### src/rtl/sici_pcs_syn_ml.sv
// ---------------------------------------------------------------------------
// sici_pcs_syn_ml
// Multi-lane PCS block-lock. Each lane runs an independent sync-header hunt
// FSM (HUNT / SLIP / SYNC / SH_ERR), requests bit slips from the
// deserialiser, tracks a slip-limit fault and counts SH errors while locked.
//
// Ports
//   Ck        clock
//   Rs        asynchronous active-high reset
//   CE        clock enable; all registers hold when low
//   Phy_Dat   LN lanes of FW-bit frames, SH in bits [FW-1:FW-2] of each lane
//   Re_Syn    per-lane resync request (rising edge, asynchronous source)
//   Cnt_Clr   synchronous clear of the error counters
//   Bit_Slp   per-lane one-cycle slip pulse
//   PCS_Dat   Phy_Dat registered once
//   Syn_OK    per-lane lock flag (SYNC or SH_ERR)
//   All_OK    every lane locked
//   Err_SH    per-lane SH_ERR flag
//   Lane_Flt  per-lane slip-limit fault
//   Err_Cnt   per-lane ECW-bit saturating SH error counts
// ---------------------------------------------------------------------------
module sici_pcs_syn_ml #(
    parameter int LN  = 4,
    parameter int FW  = 66,
    parameter int SWT = 64,
    parameter int ENT = 32,
    parameter int EXT = 4,
    parameter int MXS = 16,
    parameter int ECW = 8
) (
    input  logic              Ck,
    input  logic              Rs,
    input  logic              CE,
    input  logic [LN*FW-1:0]  Phy_Dat,
    input  logic [LN-1:0]     Re_Syn,
    input  logic              Cnt_Clr,
    output logic [LN-1:0]     Bit_Slp,
    output logic [LN*FW-1:0]  PCS_Dat,
    output logic [LN-1:0]     Syn_OK,
    output logic              All_OK,
    output logic [LN-1:0]     Err_SH,
    output logic [LN-1:0]     Lane_Flt,
    output logic [LN*ECW-1:0] Err_Cnt
);

    // State counter must reach the largest threshold; it may wrap in SYNC,
    // where its value is never used.
    localparam int MXC = (SWT > ENT) ? SWT : ENT;
    localparam int CW  = $clog2(MXC + 2);
    localparam int SCW = $clog2(MXS + 1);

    localparam logic [CW-1:0]  SWT_C = CW'(SWT);
    localparam logic [CW-1:0]  ENT_C = CW'(ENT);
    localparam logic [CW-1:0]  EXT_C = CW'(EXT);
    localparam logic [SCW-1:0] MXS_C = SCW'(MXS);
    localparam logic [ECW-1:0] EMAX  = '1;

    typedef enum logic [1:0] {HUNT, SLIP, SYNC, SH_ERR} state_t;

    state_t         st   [LN];
    state_t         nxt  [LN];
    logic [CW-1:0]  cnt  [LN];
    logic [SCW-1:0] slc  [LN];

    logic [LN-1:0] rs_m, rs_s, rs_d, rs_edge;
    logic [LN-1:0] sh_ok, in_sync, in_err, err_ev, to_slip, to_sync;

    always_comb begin
        rs_edge = rs_s & ~rs_d;
        sh_ok   = '0;
        in_sync = '0;
        in_err  = '0;
        err_ev  = '0;
        to_slip = '0;
        to_sync = '0;
        for (int unsigned i = 0; i < LN; i++) begin
            sh_ok[i]   = Phy_Dat[i*FW+FW-1] ^ Phy_Dat[i*FW+FW-2];
            in_sync[i] = (st[i] == SYNC) || (st[i] == SH_ERR);
            in_err[i]  = (st[i] == SH_ERR);
            err_ev[i]  = in_sync[i] & ~sh_ok[i];
            nxt[i]     = st[i];
            case (st[i])
                HUNT: begin
                    if (!sh_ok[i])
                        nxt[i] = SLIP;
                    else if (cnt[i] >= ENT_C)
                        nxt[i] = SYNC;
                end
                SLIP: begin
                    if (cnt[i] >= SWT_C)
                        nxt[i] = HUNT;
                end
                SYNC: begin
                    if (!sh_ok[i])
                        nxt[i] = SH_ERR;
                end
                SH_ERR: begin
                    if (sh_ok[i])
                        nxt[i] = SYNC;
                    else if (cnt[i] >= EXT_C)
                        nxt[i] = SLIP;
                end
                default: nxt[i] = HUNT;
            endcase
            to_slip[i] = (nxt[i] == SLIP) && (st[i] != SLIP);
            to_sync[i] = (nxt[i] == SYNC) && (st[i] != SYNC);
        end
    end

    always_ff @(posedge Ck or posedge Rs) begin
        if (Rs) begin
            for (int unsigned i = 0; i < LN; i++) begin
                st[i]  <= HUNT;
                cnt[i] <= '0;
                slc[i] <= '0;
            end
            rs_m     <= '0;
            rs_s     <= '0;
            rs_d     <= '0;
            Bit_Slp  <= '0;
            PCS_Dat  <= '0;
            Syn_OK   <= '0;
            All_OK   <= 1'b0;
            Err_SH   <= '0;
            Lane_Flt <= '0;
            Err_Cnt  <= '0;
        end else if (CE) begin
            rs_m    <= Re_Syn;
            rs_s    <= rs_m;
            rs_d    <= rs_s;
            PCS_Dat <= Phy_Dat;
            Syn_OK  <= in_sync;
            Err_SH  <= in_err;
            All_OK  <= &in_sync;
            for (int unsigned i = 0; i < LN; i++) begin
                Bit_Slp[i] <= (st[i] == SLIP) && (cnt[i] == '0) && !rs_edge[i];

                // Clear wins over the count, but an error in the same cycle
                // is still recorded.
                if (Cnt_Clr)
                    Err_Cnt[i*ECW +: ECW] <= {{(ECW-1){1'b0}}, err_ev[i]};
                else if (err_ev[i] && (Err_Cnt[i*ECW +: ECW] != EMAX))
                    Err_Cnt[i*ECW +: ECW] <= Err_Cnt[i*ECW +: ECW] + 1'b1;

                if (rs_edge[i]) begin
                    st[i]       <= HUNT;
                    cnt[i]      <= '0;
                    slc[i]      <= '0;
                    Lane_Flt[i] <= 1'b0;
                end else begin
                    st[i]  <= nxt[i];
                    cnt[i] <= (nxt[i] != st[i]) ? '0 : cnt[i] + 1'b1;
                    if (to_sync[i]) begin
                        slc[i]      <= '0;
                        Lane_Flt[i] <= 1'b0;
                    end else if (to_slip[i] && (slc[i] != MXS_C)) begin
                        slc[i] <= slc[i] + 1'b1;
                        if (slc[i] + 1'b1 == MXS_C)
                            Lane_Flt[i] <= 1'b1;
                    end
                end
            end
        end
    end

endmodule
### config.mk
export PLATFORM = asap7
export DESIGN_NAME = sici_pcs_syn_ml
export DESIGN_NICKNAME = d
export VERILOG_FILES = /design/src/rtl/sici_pcs_syn_ml.sv
export SDC_FILE = /design/constraint.sdc
export NUM_CORES = 1
export LEC_CHECK = 0
export ABC_CLOCK_PERIOD_IN_PS = 2400
export BUFFER_PORTS_ARGS = -buffer_cell BUFx2_ASAP7_75t_R
export CELL_PAD_IN_SITES_DETAIL_PLACEMENT = 0
export CELL_PAD_IN_SITES_GLOBAL_PLACEMENT = 1
export CORE_MARGIN = 0.75
export CORE_UTILIZATION = 37
export CORNER = BC
export DETAILED_ROUTE_END_ITERATION = 16
export PLACE_DENSITY_LB_ADDON = 0.1
export SLEW_MARGIN = 0
export SYNTH_ARGS = -nofsm -noshare
export SYNTH_HDL_FRONTEND = slang
export SYNTH_SLANG_ARGS = --single-unit
### constraint.sdc
# times in ps, capacitances in fF
create_clock -name Ck -period 2400 [get_ports Ck]
set_input_delay 240 -clock Ck [delete_from_list [all_inputs] [get_ports Ck]]
set_output_delay 240 -clock Ck [all_outputs]
set_load 0.5 [all_outputs]
**After elaboration in Yosys (flattened, before gate mapping)**

Index checks and enable logic that the tools add are counted.

- Register bits after elaboration: 381
- Bits in latches: 0
- Memory bits (writable): 0
- ROM bits: 0
- Word-level logic and storage cells: 251
- Memories kept: 0

- Add/sub/neg operators: 12
- $mul: 0
- Div/mod/pow operators: 0
- Magnitude comparators: 12
- Eq/ne operators: 44
- Shift operators: 0
- Mux-type cells: 76
- Bitwise logic cells: 14
- Reductions and logical operators: 65

Operators by type and width:

| cell | number |
|---|---|
| two-way mux 8 bit | 8 |
| two-way mux 5 bit | 12 |
| two-way mux 2 bit | 28 |
| two-way mux 7 bit | 8 |
| adder 8 x 1 -> 8 bit, second input constant | 4 |
| inequality test 8 bit, second input constant | 4 |
| case mux 2 bit (4 select lines) | 4 |
| adder 7 x 1 -> 7 bit, second input constant | 4 |
| greater-or-equal comparator 7 x 3 -> 1 bit, second input constant | 4 |
| greater-or-equal comparator 7 x 6 -> 1 bit, second input constant | 4 |
| greater-or-equal comparator 7 bit, second input constant | 4 |
| zero test 7 bit | 4 |
| equality test 2 bit, second input constant | 12 |
| logical AND 1 bit | 24 |
| nonzero test 3 bit | 8 |
| adder 5 x 1 -> 5 bit, second input constant | 4 |
| equality test 5 bit, second input constant | 4 |
| inequality test 5 bit, second input constant | 4 |
| equality test 2 x 1 -> 1 bit, second input constant | 8 |
| two-way mux 1 bit | 16 |
| AND reduction 2 bit | 8 |
| AND reduction 3 bit | 4 |
| zero test 2 bit | 4 |
| inequality test 2 x 1 -> 1 bit, second input constant | 4 |
| other kinds (11) | 35 |

**Depth between registers and ports, before layout**

Gate-level depths: netlist of the first run.

- Depth after elaboration: 10
- Gate-level depth with buffers: 7

**Least setup slack after synthesis of the first run**

OpenSTA, ideal clock, no wires.

- Kind: input -> register
- Start: input CE
- End: register cnt[20] (netlist name)
- Arrival time: 371.1 ps
- Data required time: 2385.3 ps
- Slack: 2014.3 ps
- Cell stages on the path: 6
- Path buffers: 1
- Path through: INVx1 > BUFx2 > OR5x1 > OR3x1 > XOR2x2 > AND2x2

RTL lines:

| what | RTL line | RTL |
|---|---|---|
| start, declared | 33 | `input logic CE,` |
| end signal, assigned by index | 152 | `cnt[i] <= (nxt[i] != st[i]) ? '0 : cnt[i] + 1'b1;` |
| end, declared | 62 | `logic [CW-1:0] cnt [LN];` |

==> results.yml, run 1 <==
floorplan:
  fp-row-count: 98
  boundaryPins: 585
  start_util_pct: 37.3
  core_area_sq_um: 706
  dieArea_sq_um: 795
  die_w_microns: 28.2
  die_y_microns: 28.2
detailed_routing:
  ant_nets: 0
  drt-initial-drc-count: 363
  wl_per_cell_microns: 2.28
  vias: 19146
  routed_via_density: 6.41
  drc: 0
  first_pass_iters: 4
  wl_microns: 6810
logic_synthesis:
  synth_commonest_cells: "DFFASRHQNx1, INVx1, NAND2x1"
  synth_area_leaders: "DFFASRHQNx1, OA21x2, NAND2x1"
  synthArstFlopShare_pct: 100
  ys_seq_area_share_pct: 54.8
  synth_cell_types: 37
  avgSynthCellArea_sq_um: 0.145
  yosysMostFrequentCell: "DFFASRHQNx1"
  synth_area_sq_um: 264
  yosysTopAreaCell: "DFFASRHQNx1"
  synth_cells: 1812
  synth_seq_cells: 381
  yosysTopAreaCellShare_pct: 54.8
  synth_ff_type: "DFFASRHQNx1"
  ys.warnings.count: 1
power_and_ir_drop:
  vdd_drop_max_mv: 1.03
  power_density_nw_per_um2: 1890
  clockPowerShare_pct: 29.6
  swShare_pct: 33.0
  p_leak_nw: 160
  switchingPower_mw: 0.209
  p_int_mw: 0.423
  seqPwrFrac_pct: 42.9
  combPwrFrac_pct: 27.5
layout:
  nFillCells: 3834
  final_core_util_pct: 47.4
  num_antenna_cells: 0
  area_delta_synth_final_pct: 26.9
  seq_area_sq_um: 144
  drive_above_1_share_pct: 37.8
  multi_input_area_sq_um: 97.2
  final_nets: 2999
timing:
  period_needed_ps: 542
  worstMarginPinSlew_ps: 266
  clock_skew_ps: 6.95
  hold_viol: 0
  drv_slew: 0
  max_slew_margin_pct: 16.8
  max_freq_mhz: 1850
  whs_ps: 38.5
  rsz0062_at_grt: "false"
  tns_ps: 0
  finalSetupViolCount: 0
  fin_crit_sh_pct: 22.6
setup_path:
  crit_end: "PCS_Dat[168]"
  start_kind: "primary input"
  cp.required_ps: 2454
  path_max_fanout: 127
  r2r_slack_ps: 2175
  reg2reg_depth: 5
  regToRegEndpoint: "Err_Cnt[14]"
  cp_data_arrival_time_ps: 596
  rr_startpoint: "Err_Cnt[8]"
  crit_start: "CE"
  endpoint_kind: "flip-flop"
  path_class: "primary input to flip-flop"
global_route:
  grt_pass1_wl_microns: 10100
  grt-ovfl-total: 0
  grt_use_total_pct: 9.97
  top_usage_layer: "M2"
  grt_use_m4_pct: 4.12
  grt_max_degree: 131
  grt_use_m2_pct: 23.7
  grtUsagem3_pct: 18.1
  grt_pass1_vias: 17642
clocking:
  clock-sinks: 381
  cts_tree: "built"
  cts.repair.resized: 0
  htree_levels: 1
  clk_latency_ps: 72
  clock_path_buffers: 3
  clkSlewWorstSetupHoldPaths_ps: 14
  cts_setup_buffers: 0
  cts_buffers: 22
  hold_buffers: 0
  root_buffer: "BUFx8"
placement:
  port_buffers: 584
  place_hpwl_microns: 5180
  routabilityCongestion: 0.583
hold_path:
  worstHoldPathType: "flip-flop to flip-flop"
run:
  cap_viol_max_count: 0
run_status:
  outcome: "complete, no violations"
## worst min path at each step
| stage | start | to | slack (ps) | cells past startpoint |
|---|---|---|---|---|
| 2_1_floorplan | Lane_Flt[0] | Lane_Flt[0] | 37 | 1 |
| 6_report | Lane_Flt[0] | Lane_Flt[0] | 39 | 1 |
| 3_5_place_dp | Lane_Flt[0] | Lane_Flt[0] | 38 | 1 |
| 4_1_cts | Lane_Flt[0] | Lane_Flt[0] | 39 | 1 |
| 5_1_grt | Lane_Flt[0] | Lane_Flt[0] | 40 | 1 |
| 3_3_place_gp | Lane_Flt[0] | Lane_Flt[0] | 38 | 1 |
## cell usage in the layout, fill, tap and decap left out, types with 13 or more instances in the layout
| master | Yosys | final |
|---|---|---|
| BUFx16f | 0 | 21 |
| OA211x2 | 16 | 16 |
| OAI21x1 | 25 | 25 |
| AND2x2 | 38 | 38 |
| NOR2x1 | 31 | 31 |
| OA21x2 | 299 | 299 |
| BUFx2 | 82 | 585 |
| TIEHIx1 | 1 | 381 |
| AND3x1 | 56 | 56 |
| NAND2x1 | 307 | 307 |
| AO21x1 | 67 | 67 |
| DFFASRHQNx1 | 381 | 381 |
| AOI21x1 | 13 | 13 |
| INVx1 | 356 | 354 |
| OR3x1 | 18 | 18 |
| AND4x1 | 19 | 19 |
## through the flow
step           total power [mW]  area, sq um  std cells  worst slack [ps]
5_1_grt                   0.654          335       2989              1858
2_1_floorplan             0.405          280       2192              1429
3_3_place_gp              0.448          325       2948              1786
4_1_cts                   0.636          334       2988              1877
3_5_place_dp              0.450          325       2948              1805
6_report                  0.632          335       2989              1858
## worst max-delay path, stage by stage
cell and delay [ps]:
BUFx2 36, INVx3 44, BUFx3 64, BUFx6f 61
NAND2x1 37, OA21x2 20
## cells by family after synthesis
logic type / synth area share, %
other: 0.0166
buffers and inverters: 8.31
xor gates and xnor gates: 1.34
and+or+nand+nor: 17.8
AOI/OAI and AO/OA: 17.8
DFF: 54.8
## sequential cells by signal (all words and copies together), names as in the netlist, 4 cells and up
name,cells
Bit_Slp,4
Err_Cnt,32
Err_SH,4
Lane_Flt,4
PCS_Dat,264
Syn_OK,4
cnt,28
rs_d,4
rs_m,4
rs_s,4
slc,20
st,8
## routing by layer
layer / wire (microns) / part of all wire [%]
M2: 2720 / 40
M3: 2950 / 43
M4: 712 / 10
M5: 429 / 6.3
M6: 0 / 0
M7: 0 / 0
## cell type report
class | count | area share (%)
tie | 381 | 4.98
sequential | 381 | 43.2
inverter | 358 | 4.71
tap | 246 | 2.14
timing repair buffer | 595 | 13.2
clock inverter | 12 | 0.410
clock buffer | 28 | 2.34
multi-input combinational | 988 | 29.1
## power by group through the flow
| stage | clock network (mW) | logic [mW] | registers [mW] |
|---|---|---|---|
| global placement | 0 | 0.172 | 0.275 |
| detailed placement | 0 | 0.174 | 0.276 |
| CTS | 0.191 | 0.174 | 0.271 |
| global route | 0.198 | 0.183 | 0.273 |
| floorplan | 0 | 0.130 | 0.274 |
| finish | 0.187 | 0.174 | 0.271 |
Note: power is estimated with default switching activity, not from simulation.
==> inputs of run 2 (changes only) <==
--- a/config.mk
+++ b/config.mk
@@ -5,7 +5,7 @@
 export SDC_FILE = /design/constraint.sdc
 export NUM_CORES = 1
 export LEC_CHECK = 0
-export ABC_CLOCK_PERIOD_IN_PS = 2400
+export ABC_CLOCK_PERIOD_IN_PS = 540
 export BUFFER_PORTS_ARGS = -buffer_cell BUFx2_ASAP7_75t_R
 export CELL_PAD_IN_SITES_DETAIL_PLACEMENT = 0
 export CELL_PAD_IN_SITES_GLOBAL_PLACEMENT = 1
==> constraint.sdc (replaced) <==
# times in ps, capacitances in fF
create_clock -name Ck -period 540 [get_ports Ck]
set_input_delay 54 -clock Ck [delete_from_list [all_inputs] [get_ports Ck]]
set_output_delay 54 -clock Ck [all_outputs]
set_load 0.5 [all_outputs]
==> run 2 against run 1 <==
Sequential cell count unchanged. The run now ends with hold timing unresolved. Worst hold slack worse by 39 ps. Largest cell class unchanged. Register-to-register slack got worse by 1900 ps. Critical endpoint is now PCS_Dat[23]. Clock power grew to 4.6 times the previous value. Cell area grew 6.1%.
==> results.yml, run 2 (same netlist as run 1, synthesis figures left out) <==
clocking:
  cts_tree: "built"
  cts_buffers: 22
  cts.repair.resized: 0
  hold_buffers: 268
  clk_latency_ps: 73
  htree_levels: 1
  clkSlewWorstSetupHoldPaths_ps: 14
  cts_setup_buffers: 0
  root_buffer: "BUFx8"
  clock_path_buffers: 3
  clock-sinks: 381
setup_path:
  path_class: "primary input to flip-flop"
  start_kind: "primary input"
  cp_data_arrival_time_ps: 348
  regToRegEndpoint: "Err_Cnt[14]"
  reg2reg_depth: 5
  r2r_slack_ps: 315
  crit_start: "CE"
  endpoint_kind: "flip-flop"
  rr_startpoint: "Err_Cnt[8]"
  crit_end: "PCS_Dat[23]"
  path_max_fanout: 103
  cp.required_ps: 593
placement:
  port_buffers: 584
  place_hpwl_microns: 5300
  dp_cells: 2956
  routabilityCongestion: 0.575
detailed_routing:
  wl_m3_microns: 3170
  first_pass_iters: 4
  routed_via_density: 6.29
  m2_length_microns: 2690
  drt-initial-drc-count: 518
  wl_per_cell_microns: 2.13
  wl_m4_microns: 738
  drc: 0
  vias: 20526
  ant_nets: 0
  wl_microns: 6950
layout:
  final_common_cell: "BUFx2"
  most-common-layout-cells: "BUFx2, DFFASRHQNx1, TIEHIx1"
  area_delta_synth_final_pct: 34.6
  final_nets: 3275
  largest_reg_flops: 264
  num_antenna_cells: 0
  drive_above_1_share_pct: 43.4
  stdcell_count: 3263
  top_regs: "PCS_Dat: 264 flops, Err_Cnt: 32 flops, cnt: 28 flops"
  largest-register: "PCS_Dat"
global_route:
  grt_use_total_pct: 10.2
  grt_pass1_wl_microns: 10600
  grt_max_degree: 107
  grt-ovfl-total: 0
  grt_pass1_vias: 19225
floorplan:
  start_util_pct: 37.3
  boundaryPins: 585
  core_area_sq_um: 706
  fp-row-count: 98
  die_y_microns: 28.2
  die_w_microns: 28.2
  dieArea_sq_um: 795
power_and_ir_drop:
  combPwrFrac_pct: 28.3
  seqPwrFrac_pct: 41.8
  p_leak_nw: 173
  power_density_nw_per_um2: 8110
  p_int_mw: 1.96
  clockPowerShare_pct: 29.8
  swShare_pct: 31.9
  vdd_drop_max_mv: 4.10
  switchingPower_mw: 0.918
timing:
  period_needed_ps: 295
  drv_slew: 0
  tns_ps: 0
  rsz0062_at_grt: "false"
  finalSetupViolCount: 0
  max_freq_mhz: 3390
  fin_crit_sh_pct: 54.6
  worstMarginPinSlew_ps: 183
  max_slew_margin_pct: 42.7
  clock_skew_ps: 8.63
  whs_ps: -0.496
  hold_viol: 1
hold_path:
  worstHoldPathType: "primary input to async pin"
run:
  cap_viol_max_count: 0
run_status:
  outcome: "finished, violations left"
  violations: "hold timing"
==> run 2: worst max-delay path, stage by stage <==
cell,delay (ps)
BUFx2,37
INVx3,69
BUFx6f,49
NAND2x1,33
OA21x2,20
==> run 2: power groups by stage <==
stage	Combinational (mW)	Clock, mW	Sequential (mW)
3_3_place_gp	0.765	0	1.22
3_5_place_dp	0.769	0	1.22
4_1_cts	0.818	0.876	1.21
5_1_grt	0.861	0.906	1.22
6_report	0.815	0.859	1.20
2_1_floorplan	0.580	0	1.20
==> run 2: area by class of cell <==
| class | count | area (sq um) |
|---|---|---|
| clock buffers | 34 | 9.05 |
| well taps | 246 | 7.17 |
| inverters | 358 | 15.8 |
| multi-input cells | 988 | 97.2 |
| fillers | 3838 | 351 |
| repair buffers | 871 | 64.2 |
| flip-flops and latches | 381 | 144 |
| clock inverters | 4 | 0.350 |
| tie cells | 381 | 16.7 |
==> run 2: layer usage <==
metal,vias up,part of all wire (%),track usage (%)
M1,7724,-,-
M2,11268,39,24.2
M3,1205,46,19.4
M4,325,11,3.90
M5,2,4.8,3.00
M6,2,0,0.00784
M7,-,0.086,0.0772
==> run 2: stage by stage <==
stage,area (sq um),power (mW),util (%),setup WS (ps)
detailed placement,326,1.99,46.2,203
finish,355,2.88,50.3,245
global route,355,2.98,50.3,247
CTS,355,2.90,50.3,278
global placement,326,1.99,46.2,211
floorplan,280,1.78,-,124
==> run 2: worst min path at each step <==
| stage | cells after the start | slack (ps) | to |
|---|---|---|---|
| floorplan | 1 | 37 | Lane_Flt[0] |
| global placement | 1 | 38 | Lane_Flt[0] |
| detailed placement | 1 | 39 | Lane_Flt[0] |
| CTS | 3 | 1 | PCS_Dat[30] |
| global route | 3 | 0.4 | PCS_Dat[126] |
| finish | 2 | -0.5 | PCS_Dat[49] |
==> inputs of run 3 (changes only) <==
--- a/config.mk
+++ b/config.mk
@@ -5,7 +5,7 @@
 export SDC_FILE = /design/constraint.sdc
 export NUM_CORES = 1
 export LEC_CHECK = 0
-export ABC_CLOCK_PERIOD_IN_PS = 540
+export ABC_CLOCK_PERIOD_IN_PS = 240
 export BUFFER_PORTS_ARGS = -buffer_cell BUFx2_ASAP7_75t_R
 export CELL_PAD_IN_SITES_DETAIL_PLACEMENT = 0
 export CELL_PAD_IN_SITES_GLOBAL_PLACEMENT = 1
==> constraint.sdc (replaced) <==
# times in ps, capacitances in fF
create_clock -name Ck -period 240 [get_ports Ck]
set_input_delay 24 -clock Ck [delete_from_list [all_inputs] [get_ports Ck]]
set_output_delay 24 -clock Ck [all_outputs]
set_load 0.5 [all_outputs]
==> run 3 against run 2 <==
Sequential share of layout area down 5.6 points. The flow now finishes without violations. Worst hold slack better by 3.3 ps. Count of clock-buffer cells in the layout stayed put. Critical endpoint is now Err_Cnt[14]. Core utilization grew 8.0 points. Critical path type is now flip-flop to flip-flop.
==> results.yml, run 3 (same netlist as run 1, synthesis figures left out) <==
timing:
  period_needed_ps: 216
  tns_ps: 0
  hold_viol: 0
  max_freq_mhz: 4630
  worstMarginPinSlew_ps: 203
  drv_slew: 0
  finalWorstSetupSlack_ps: 24.2
  finalSetupViolCount: 0
  clock_skew_ps: 6.30
  fin_crit_sh_pct: 89.9
  rsz0062_at_grt: "false"
  max_slew_margin_pct: 36.6
floorplan:
  die_w_microns: 28.2
  dieArea_sq_um: 795
  die_y_microns: 28.2
  core_area_sq_um: 706
  start_util_pct: 37.3
  fp-row-count: 98
  boundaryPins: 585
setup_path:
  regToRegEndpoint: "Err_Cnt[14]"
  rr_startpoint: "Err_Cnt[9]"
  cp.required_ps: 298
  reg2reg_depth: 5
  start_kind: "flip-flop"
  path_class: "flip-flop to flip-flop"
  path_max_fanout: 6
  endpoint_kind: "flip-flop"
  r2r_slack_ps: 24
  cp_data_arrival_time_ps: 274
clocking:
  htree_levels: 1
  clock_path_buffers: 3
  hold_buffers: 603
  root_buffer: "BUFx8"
  clkSlewWorstSetupHoldPaths_ps: 15
  cts_tree: "built"
  cts_setup_buffers: 0
  clock-sinks: 381
  clk_latency_ps: 71
  cts_buffers: 22
  cts.repair.resized: 0
global_route:
  grt_pass1_wl_microns: 11100
  grt-ovfl-total: 0
  grt_use_total_pct: 10.8
  top_usage_layer: "M2"
  grt_use_m2_pct: 25.0
  grt_max_degree: 87
  grt_pass1_vias: 20982
  grtUsagem3_pct: 20.9
  grt_use_m4_pct: 3.78
power_and_ir_drop:
  vdd_drop_max_mv: 8.51
  power_density_nw_per_um2: 16400
  power_mw: 6.75
  p_leak_nw: 209
layout:
  area_delta_synth_final_pct: 56.1
  most-common-layout-cells: "BUFx2, DFFASRHQNx1, TIEHIx1"
  drive_above_1_share_pct: 54.9
  final_common_cell: "BUFx2"
  final_nets: 4041
  nFillCells: 3835
  top_regs: "PCS_Dat: 264 flops, Err_Cnt: 32 flops, cnt: 28 flops"
  final_core_util_pct: 58.3
  largest-register: "PCS_Dat"
  finalInstanceArea_sq_um: 412
  largest_reg_flops: 264
  num_antenna_cells: 0
hold_path:
  hold_depth: 5
  holdCritStartpoint: "Phy_Dat[202]"
  hold_end: "PCS_Dat[202]"
  worstHoldPathType: "primary input to flip-flop"
placement:
  dpl_worst_slack_ps: 28.0
  routabilityCongestion: 0.588
  place_hpwl_microns: 5360
  placed_area_sq_um: 329
  port_buffers: 584
detailed_routing:
  first_pass_iters: 4
  ant_nets: 0
  drt-initial-drc-count: 440
  drc: 0
  routed_via_density: 5.98
  vias: 24068
  wl_microns: 7750
  wl_per_cell_microns: 1.92
run:
  cap_viol_max_count: 0
run_status:
  outcome: "complete, no violations"
[run 3: worst max-delay path by stage]
stage / from / to / slack, ps / cells past startpoint
after floorplan: Err_Cnt[8] / Err_Cnt[14] / 37 / 5
after global placement: Err_Cnt[9] / Err_Cnt[14] / 30 / 5
after detailed placement: Err_Cnt[9] / Err_Cnt[14] / 28 / 5
after CTS: Err_Cnt[9] / Err_Cnt[14] / 26 / 5
after global routing: Err_Cnt[9] / Err_Cnt[14] / 19 / 5
final: Err_Cnt[9] / Err_Cnt[14] / 24 / 5
[run 3: per-stage QoR]
step	instances	hold slack (ps)
floorplan	2192	28.4
global placement	2976	38.3
detailed placement	2976	38.5
CTS	3615	-37.2
global route	4027	-0.484
finish	4027	2.79
[run 3: critical path: stages (launching register included)]
cell         delay [ps]
DFFASRHQNx1          53
OR4x2                43
OR5x1                40
AO21x1               19
NAND2x1              19
AO221x2              28
[run 3: area by class of cell]
type,count,area [sq um],area share [%]
Clock buffer,34,8.43,2.05
Tie cell,381,16.7,4.05
Multi-Input combinational cell,988,97.2,23.6
Sequential cell,381,144,35.1
Clock inverter,2,0.146,0.0354
Inverter,358,15.8,3.84
Tap cell,246,7.17,1.74
Timing Repair Buffer,1637,122,29.6
[run 3: power breakdown]
part | total, mW | internal, mW | leakage [nW] | switching (mW)
registers | 2.70 | 2.37 | 44.9 | 0.324
clock network | 1.82 | 0.976 | 8.33 | 0.848
logic | 2.23 | 1.25 | 156 | 0.981
[run 3: layer usage]
metal,wire (microns),vias up
M4,841,330
M3,3760,1521
M5,294,0
M7,0,-
M6,0,0
M1,-,9254
M2,2850,12963
